$ cat src/rtl/sp_access_ctrl_if.sv
// sp_access_ctrl_if: request, scratchpad and response signals of the scratchpad access sequencer
//   slave  : the sequencer (receives requests, drives the scratchpad strobes and responses)
//   master : the requester / scratchpad side (drives requests and sp_rdata)
//   req_*  : single-request handshake (valid/ready) with op, src, dst, wdata
//   sp_*   : addr/rd/wr/wdata strobes to the decoder, rdata back (combinational)
//   rsp_*  : one-cycle completion pulse with data, H:L pointer and error flag
interface sp_access_ctrl_if;
    logic        req_valid;
    logic        req_ready;
    logic [1:0]  req_op;
    logic [2:0]  req_src;
    logic [2:0]  req_dst;
    logic [7:0]  req_wdata;
    logic [2:0]  sp_addr;
    logic        sp_rd;
    logic        sp_wr;
    logic [7:0]  sp_wdata;
    logic [7:0]  sp_rdata;
    logic        rsp_valid;
    logic [7:0]  rsp_data;
    logic [13:0] rsp_addr;
    logic        rsp_err;

    modport slave (
        input  req_valid, req_op, req_src, req_dst, req_wdata, sp_rdata,
        output req_ready, sp_addr, sp_rd, sp_wr, sp_wdata,
               rsp_valid, rsp_data, rsp_addr, rsp_err
    );

    modport master (
        output req_valid, req_op, req_src, req_dst, req_wdata, sp_rdata,
        input  req_ready, sp_addr, sp_rd, sp_wr, sp_wdata,
               rsp_valid, rsp_data, rsp_addr, rsp_err
    );
endinterface

$ cat src/rtl/sp_access_ctrl.sv
// sp_access_ctrl: sequences RD/WR/MOV/HL requests into scratchpad addr/rd/wr strobes
//   clk   : single clock, rising edge
//   rst_n : asynchronous active-low reset
//   bus   : sp_access_ctrl_if.slave (request handshake, scratchpad strobes, response)
//   Optional feature macro SP_CTRL_HL_EN enables the H:L pointer fetch (req_op=3);
//   without it op 3 is rejected and rsp_addr is tied to 0.
module sp_access_ctrl (
    input  logic            clk,
    input  logic            rst_n,
    sp_access_ctrl_if.slave bus
);
    localparam logic [1:0] OP_RD  = 2'd0;
    localparam logic [1:0] OP_WR  = 2'd1;
    localparam logic [1:0] OP_MOV = 2'd2;
    localparam logic [1:0] OP_HL  = 2'd3;
    localparam logic [2:0] REG_M  = 3'd7;
`ifdef SP_CTRL_HL_EN
    localparam logic [2:0] REG_H  = 3'd5;
    localparam logic [2:0] REG_L  = 3'd6;
    localparam logic       HL_EN  = 1'b1;
`else
    localparam logic       HL_EN  = 1'b0;
`endif

    typedef enum logic [2:0] {IDLE, RD, WR, MOV_RD, MOV_WR, HL_H, HL_L, RESP} state_t;

    state_t      state_q, state_d;
    logic [2:0]  dst_q, dst_d;
    logic [7:0]  temp_q, temp_d;
    logic [2:0]  sp_addr_q, sp_addr_d;
    logic        sp_rd_q, sp_rd_d;
    logic        sp_wr_q, sp_wr_d;
    logic [7:0]  sp_wdata_q, sp_wdata_d;
    logic        rsp_valid_q, rsp_valid_d;
    logic [7:0]  rsp_data_q, rsp_data_d;
    logic        rsp_err_q, rsp_err_d;
`ifdef SP_CTRL_HL_EN
    logic [5:0]  h_q, h_d;
    logic [13:0] rsp_addr_q, rsp_addr_d;
`endif
    logic        uses_src, uses_dst, illegal;

    assign uses_src = (bus.req_op == OP_RD) || (bus.req_op == OP_MOV);
    assign uses_dst = (bus.req_op == OP_WR) || (bus.req_op == OP_MOV);
    assign illegal  = (uses_src && bus.req_src == REG_M) || (uses_dst && bus.req_dst == REG_M) ||
                      (bus.req_op == OP_HL && !HL_EN);

    // Strobes are computed for the state being entered so they come straight from flops.
    always_comb begin
        state_d     = state_q;
        dst_d       = dst_q;
        temp_d      = temp_q;
        sp_addr_d   = 3'd0;
        sp_rd_d     = 1'b0;
        sp_wr_d     = 1'b0;
        sp_wdata_d  = 8'd0;
        rsp_valid_d = 1'b0;
        rsp_data_d  = rsp_data_q;
        rsp_err_d   = rsp_err_q;
`ifdef SP_CTRL_HL_EN
        h_d         = h_q;
        rsp_addr_d  = rsp_addr_q;
`endif
        case (state_q)
            IDLE: begin
                if (bus.req_valid) begin
                    dst_d = bus.req_dst;
                    if (illegal) begin
                        state_d     = RESP;
                        rsp_valid_d = 1'b1;
                        rsp_err_d   = 1'b1;
                    end else begin
                        case (bus.req_op)
                            OP_RD: begin
                                state_d   = RD;
                                sp_rd_d   = 1'b1;
                                sp_addr_d = bus.req_src;
                            end
                            OP_WR: begin
                                state_d    = WR;
                                sp_wr_d    = 1'b1;
                                sp_addr_d  = bus.req_dst;
                                sp_wdata_d = bus.req_wdata;
                            end
                            OP_MOV: begin
                                state_d   = MOV_RD;
                                sp_rd_d   = 1'b1;
                                sp_addr_d = bus.req_src;
                            end
                            default: begin
`ifdef SP_CTRL_HL_EN
                                state_d   = HL_H;
                                sp_rd_d   = 1'b1;
                                sp_addr_d = REG_H;
`endif
                            end
                        endcase
                    end
                end
            end
            RD: begin
                state_d     = RESP;
                rsp_valid_d = 1'b1;
                rsp_err_d   = 1'b0;
                rsp_data_d  = bus.sp_rdata;
            end
            WR: begin
                state_d     = RESP;
                rsp_valid_d = 1'b1;
                rsp_err_d   = 1'b0;
            end
            MOV_RD: begin
                // The write is issued from the captured value, so src==dst is harmless.
                state_d    = MOV_WR;
                temp_d     = bus.sp_rdata;
                sp_wr_d    = 1'b1;
                sp_addr_d  = dst_q;
                sp_wdata_d = bus.sp_rdata;
            end
            MOV_WR: begin
                state_d     = RESP;
                rsp_valid_d = 1'b1;
                rsp_err_d   = 1'b0;
                rsp_data_d  = temp_q;
            end
`ifdef SP_CTRL_HL_EN
            HL_H: begin
                state_d   = HL_L;
                h_d       = bus.sp_rdata[5:0];
                sp_rd_d   = 1'b1;
                sp_addr_d = REG_L;
            end
            HL_L: begin
                state_d     = RESP;
                rsp_valid_d = 1'b1;
                rsp_err_d   = 1'b0;
                rsp_addr_d  = {h_q, bus.sp_rdata};
            end
`endif
            default: state_d = IDLE;
        endcase
    end

    always_ff @(posedge clk or negedge rst_n) begin
        if (!rst_n) begin
            state_q     <= IDLE;
            dst_q       <= 3'd0;
            temp_q      <= 8'd0;
            sp_addr_q   <= 3'd0;
            sp_rd_q     <= 1'b0;
            sp_wr_q     <= 1'b0;
            sp_wdata_q  <= 8'd0;
            rsp_valid_q <= 1'b0;
            rsp_data_q  <= 8'd0;
            rsp_err_q   <= 1'b0;
`ifdef SP_CTRL_HL_EN
            h_q         <= 6'd0;
            rsp_addr_q  <= 14'd0;
`endif
        end else begin
            state_q     <= state_d;
            dst_q       <= dst_d;
            temp_q      <= temp_d;
            sp_addr_q   <= sp_addr_d;
            sp_rd_q     <= sp_rd_d;
            sp_wr_q     <= sp_wr_d;
            sp_wdata_q  <= sp_wdata_d;
            rsp_valid_q <= rsp_valid_d;
            rsp_data_q  <= rsp_data_d;
            rsp_err_q   <= rsp_err_d;
`ifdef SP_CTRL_HL_EN
            h_q         <= h_d;
            rsp_addr_q  <= rsp_addr_d;
`endif
        end
    end

    assign bus.req_ready = (state_q == IDLE);
    assign bus.sp_addr   = sp_addr_q;
    assign bus.sp_rd     = sp_rd_q;
    assign bus.sp_wr     = sp_wr_q;
    assign bus.sp_wdata  = sp_wdata_q;
    assign bus.rsp_valid = rsp_valid_q;
    assign bus.rsp_data  = rsp_data_q;
    assign bus.rsp_err   = rsp_err_q;
`ifdef SP_CTRL_HL_EN
    assign bus.rsp_addr  = rsp_addr_q;
`else
    assign bus.rsp_addr  = 14'd0;
`endif
endmodule
$ cat src/flat_wrapper.sv
// flat-port wrapper written by rule: the top's interface ports become plain ports
module sp_access_ctrl_flat 
  (clk, rst_n, bus_req_valid, bus_req_op, bus_req_src, bus_req_dst, bus_req_wdata, bus_sp_rdata, bus_req_ready, bus_sp_addr, bus_sp_rd, bus_sp_wr, bus_sp_wdata, bus_rsp_valid, bus_rsp_data, bus_rsp_addr, bus_rsp_err);
  sp_access_ctrl_if bus_i ();
  input  logic clk;
  input  logic rst_n;
  input wire logic [$bits(bus_i.req_valid)-1:0] bus_req_valid;
  input wire logic [$bits(bus_i.req_op)-1:0] bus_req_op;
  input wire logic [$bits(bus_i.req_src)-1:0] bus_req_src;
  input wire logic [$bits(bus_i.req_dst)-1:0] bus_req_dst;
  input wire logic [$bits(bus_i.req_wdata)-1:0] bus_req_wdata;
  input wire logic [$bits(bus_i.sp_rdata)-1:0] bus_sp_rdata;
  output wire logic [$bits(bus_i.req_ready)-1:0] bus_req_ready;
  output wire logic [$bits(bus_i.sp_addr)-1:0] bus_sp_addr;
  output wire logic [$bits(bus_i.sp_rd)-1:0] bus_sp_rd;
  output wire logic [$bits(bus_i.sp_wr)-1:0] bus_sp_wr;
  output wire logic [$bits(bus_i.sp_wdata)-1:0] bus_sp_wdata;
  output wire logic [$bits(bus_i.rsp_valid)-1:0] bus_rsp_valid;
  output wire logic [$bits(bus_i.rsp_data)-1:0] bus_rsp_data;
  output wire logic [$bits(bus_i.rsp_addr)-1:0] bus_rsp_addr;
  output wire logic [$bits(bus_i.rsp_err)-1:0] bus_rsp_err;
  assign bus_i.req_valid = bus_req_valid;
  assign bus_i.req_op = bus_req_op;
  assign bus_i.req_src = bus_req_src;
  assign bus_i.req_dst = bus_req_dst;
  assign bus_i.req_wdata = bus_req_wdata;
  assign bus_i.sp_rdata = bus_sp_rdata;
  assign bus_req_ready = bus_i.req_ready;
  assign bus_sp_addr = bus_i.sp_addr;
  assign bus_sp_rd = bus_i.sp_rd;
  assign bus_sp_wr = bus_i.sp_wr;
  assign bus_sp_wdata = bus_i.sp_wdata;
  assign bus_rsp_valid = bus_i.rsp_valid;
  assign bus_rsp_data = bus_i.rsp_data;
  assign bus_rsp_addr = bus_i.rsp_addr;
  assign bus_rsp_err = bus_i.rsp_err;
  sp_access_ctrl u_core (.clk(clk), .rst_n(rst_n), .bus(bus_i));
endmodule
$ cat config.mk
export PLATFORM = asap7
export DESIGN_NAME = sp_access_ctrl_flat
export DESIGN_NICKNAME = d
export VERILOG_FILES = /design/src/rtl/sp_access_ctrl_if.sv /design/src/rtl/sp_access_ctrl.sv /design/src/flat_wrapper.sv
export SDC_FILE = /design/constraint.sdc
export NUM_CORES = 1
export LEC_CHECK = 0
export BUFFER_PORTS_ARGS = -buffer_cell BUFx2_ASAP7_75t_R
export CAP_MARGIN = 0
export CORE_AREA = 2 2 9.8 10
export CORNER = TC
export CTS_CLUSTER_DIAMETER = 10
export DETAILED_ROUTE_END_ITERATION = 8
export DIE_AREA = 0 0 11.8 12
export PLACE_DENSITY = 0.75
export SLEW_MARGIN = 20
export SYNTH_ARGS = -nofsm -noshare
export SYNTH_HDL_FRONTEND = slang
export SYNTH_SLANG_ARGS = --single-unit
$ cat constraint.sdc
# times in ps, capacitances in fF
create_clock -name clk -period 260 [get_ports clk]
set_input_delay 52 -clock clk [delete_from_list [all_inputs] [get_ports clk]]
set_output_delay 52 -clock clk [all_outputs]
set_load 5 [all_outputs]
==> key figures <==
Run status
  – Status: finished, final reports clean

Logic synthesis
  – Post-synthesis adder-cell area fraction: 0
  – Cell count after synthesis: 200
  – Number of library cell types mapped by synthesis: 27
  – Yosys warns: 1
  – Synthesis-stage register bit count: 37
  – Synth area leaders: DFFASRHQNx1 (48%), OAI22x1 (8.5%), INVx1 (5.7%)
  – Post-synth top area cell: DFFASRHQNx1
  – Most common cell in the synthesized netlist: INVx1
  – Ys flop type: DFFASRHQNx1
  – Top-area cell type share of the netlist area: 0.4800
  – Mapped Area: 29.22 sq um
  – Compound-gate portion of the synthesized area: 0.2705
  – XOR/XNOR Fraction of Synth Area: 0.01647
  – Main combinational cell family by area after synthesis: compound AO/OA/AOI/OAI gates
  – Synth top cells by count: INVx1 (38), DFFASRHQNx1 (37), BUFx2 (20)
  – Asr flop ratio synth: 1.000
  – Sequential fraction of the synthesis area: 0.4800
  – Simple-gate share of the synthesized area: 0.1103
  – Post-synthesis area per instance: 0.1461 sq um

Global route
  – Grt ovf: 0
  – Vias in the first global route: 1920
  – GRT Overall Usage: 0.05205
  – Largest net degree at the start of global routing: 38
  – First-pass GRT wire length: 966 um

Route
  – WL/cell: 1.724 um
  – DRC Markers: 0
  – 1st-pass router iterations: 2
  – Routed vias: 2030
  – WL final: 607 um
  – ANT nets after route: 0
  – DR iter-0 viols: 40
  – Vias/cell: 5.767

Placement
  – GP Congestion: 0.5534
  – DP Worst Slack: 11.61 ps
  – Dpl cells: 341
  – Port Buffers: 50
  – Placed Instance Area: 35.53 sq um
  – Detailed placer's ending HPWL: 474.4 um

Setup path
  – CP Buf/Inv Count: 2
  – Crit Path Class: register to output pin
  – CP Launch Point: u_core.state_q[1]
  – WP data arrival: 197 ps
  – CP delay by family, top: flip-flops
  – CP Cell Sequence: AND3x1 -> BUFx3 -> BUFx3
  – Critical Path Start Type: register
  – Reg2Reg Depth: 5
  – Critical path depth: 3
  – Worst setup path endpoint: bus_req_ready
  – Reg-to-Reg End: u_core.bus.rsp_data[5]
  – Maximum fanout along the worst path: 4
  – Most Frequent Cell on Critical Path: BUFx3
  – CP max-delay cell: DFFASRHQNx1
  – Critical path capture point type: output pin
  – R2r setup slk: 16 ps
  – Slowest stage delay, CP: 65 ps
  – Reg2reg start: u_core.state_q[2]
  – Worst EP required: 208 ps

CTS
  – CTS tree: built
  – TritonCTS buffer count: 5
  – H-tree depth: 2
  – Root Buffer: BUFx2
  – Later-pin clock latency in the skew report: 51 ps
  – Clk pin slew, worst setup/hold paths: 34 ps
  – CTS Hold Bufs: 0
  – CTS max path bufs: 2
  – CTS Sinks: 37

Floorplanning
  – Die X: 11.80 um
  – Die Ht: 12 um
  – Placement Rows: 29
  – Initial Util: 0.4832
  – Ports: 65
  – Core ar.: 60.46 sq um
  – Area of the die: 141.6 sq um

STA
  – Tcrit/Tclk final: 0.9587
  – Peak Freq: 4012 MHz
  – Clock skew: 3.946 ps
  – Crit path time final: 249.3 ps
  – Worst slew pin tran: 162.2 ps
  – Fin Hold WS: 12.45 ps
  – Max Slew Vio Count: 0
  – RSZ-0062 raised after global routing: false
  – Sum Neg Setup Slack: 0 ps
  – Fin. Hold Viols: 0
  – Setup violations, final: 0
  – Slew HR: 0.4931
  – Min setup slack post-route: 10.74 ps

Finish
  – Layout area overhead: 25.70%
  – Nets: 320
  – N_diodes: 0
  – Share of cells above drive strength 1: 0.3333
  – Fin cells: 352
  – Fin area: 36.73 sq um

Power
  – Pwr dens: 24880 nW/um^2
  – VDD IR max: 6607 uV
  – P_leak: 0.02339 uW

Hold path
  – HP Start: bus_req_wdata[4]
  – Worst Hold Class: input port to register

Job
  – Max-cap violations: 0
worst reg2reg max path: cells and delay by family, from the launching register on:
family          cells  stage delay [ps]
compound gates      2               53
flops               1               67
buf+inv             2               59
simple gates        1               51
cells by family after synthesis:
kind of cell | count (synthesis)
xor+xnor | 3
buf+inv | 61
other cells | 2
compound gates | 63
simple gates | 34
flops | 37
flip-flops by register name (all words and copies together), names as in the netlist, 3 cells and up:
register,cells
u_core.state_q,3
u_core.temp_q,8
u_core.bus.sp_wdata,8
u_core.bus.sp_addr,3
u_core.bus.rsp_data,8
u_core.dst_q,3
where the power goes:
part	switching (uW)	leakage, uW	total, uW	internal (uW)
sequential	58.2	0.00605	307	249
combinational	276	0.0162	491	215
clock	54.0	0.00113	115	61.3
cell usage in the layout, fill, tap and decap left out, types with 3 or more instances in the layout:
master | Yosys | layout
TIELOx1 | 1 | 14
NAND2x1 | 12 | 12
AO21x1 | 15 | 15
TIEHIx1 | 1 | 37
OR3x1 | 3 | 3
BUFx3 | 1 | 10
OA22x2 | 8 | 8
DFFASRHQNx1 | 37 | 37
AO22x2 | 8 | 8
BUFx2 | 20 | 54
AND3x1 | 5 | 5
OAI22x1 | 17 | 17
OAI21x1 | 8 | 8
INVx1 | 38 | 38
AND2x2 | 6 | 6
AO22x1 | 3 | 3
AO32x1 | 3 | 3
cell type report:
class	instances	area [sq um]
Tie cell	51	2.231
Multi-Input combinational cell	100	11.61
Sequential cell	37	14.03
Clock buffer	8	0.9185
Tap cell	58	1.691
Inverter	38	1.662
Fill cell	359	23.74
Timing Repair Buffer	60	4.593
metrics by stage:
step,total power (uW),util
floorplan,707.6,-
global placement,787.1,0.5877
detailed placement,792.7,0.5877
CTS,916.3,0.6072
global route,948.0,0.6074
finish,913.7,0.6074
timing repair:
action,CTS,global route
endpoints found under the setup margin,1,1
setup buffers,3,0
gates resized for setup,0,1
gates cloned,0,0
pin swaps,0,0
per-layer routing:
metal | GRT usage | up-vias | routed length [um]
M5 | 0.02451 | 0 | 45
M1 | - | 790 | -
M3 | 0.09646 | 139 | 270
M7 | 0 | - | 0
M4 | 0.02359 | 39 | 66
M2 | 0.1120 | 1062 | 224
M6 | 0 | 0 | 0
how the worst min path moves through the flow:
stage	end	slack (ps)	cells past startpoint
floorplan	u_core.bus.rsp_data[0]	31	0
global placement	u_core.bus.rsp_err	58	1
detailed placement	u_core.bus.rsp_err	58	1
CTS	u_core.bus.sp_wdata[4]	11	2
global route	u_core.bus.sp_wdata[4]	7	2
finish	u_core.bus.sp_wdata[4]	12	2
No activity file was read; power rests on OpenSTA's default activity.
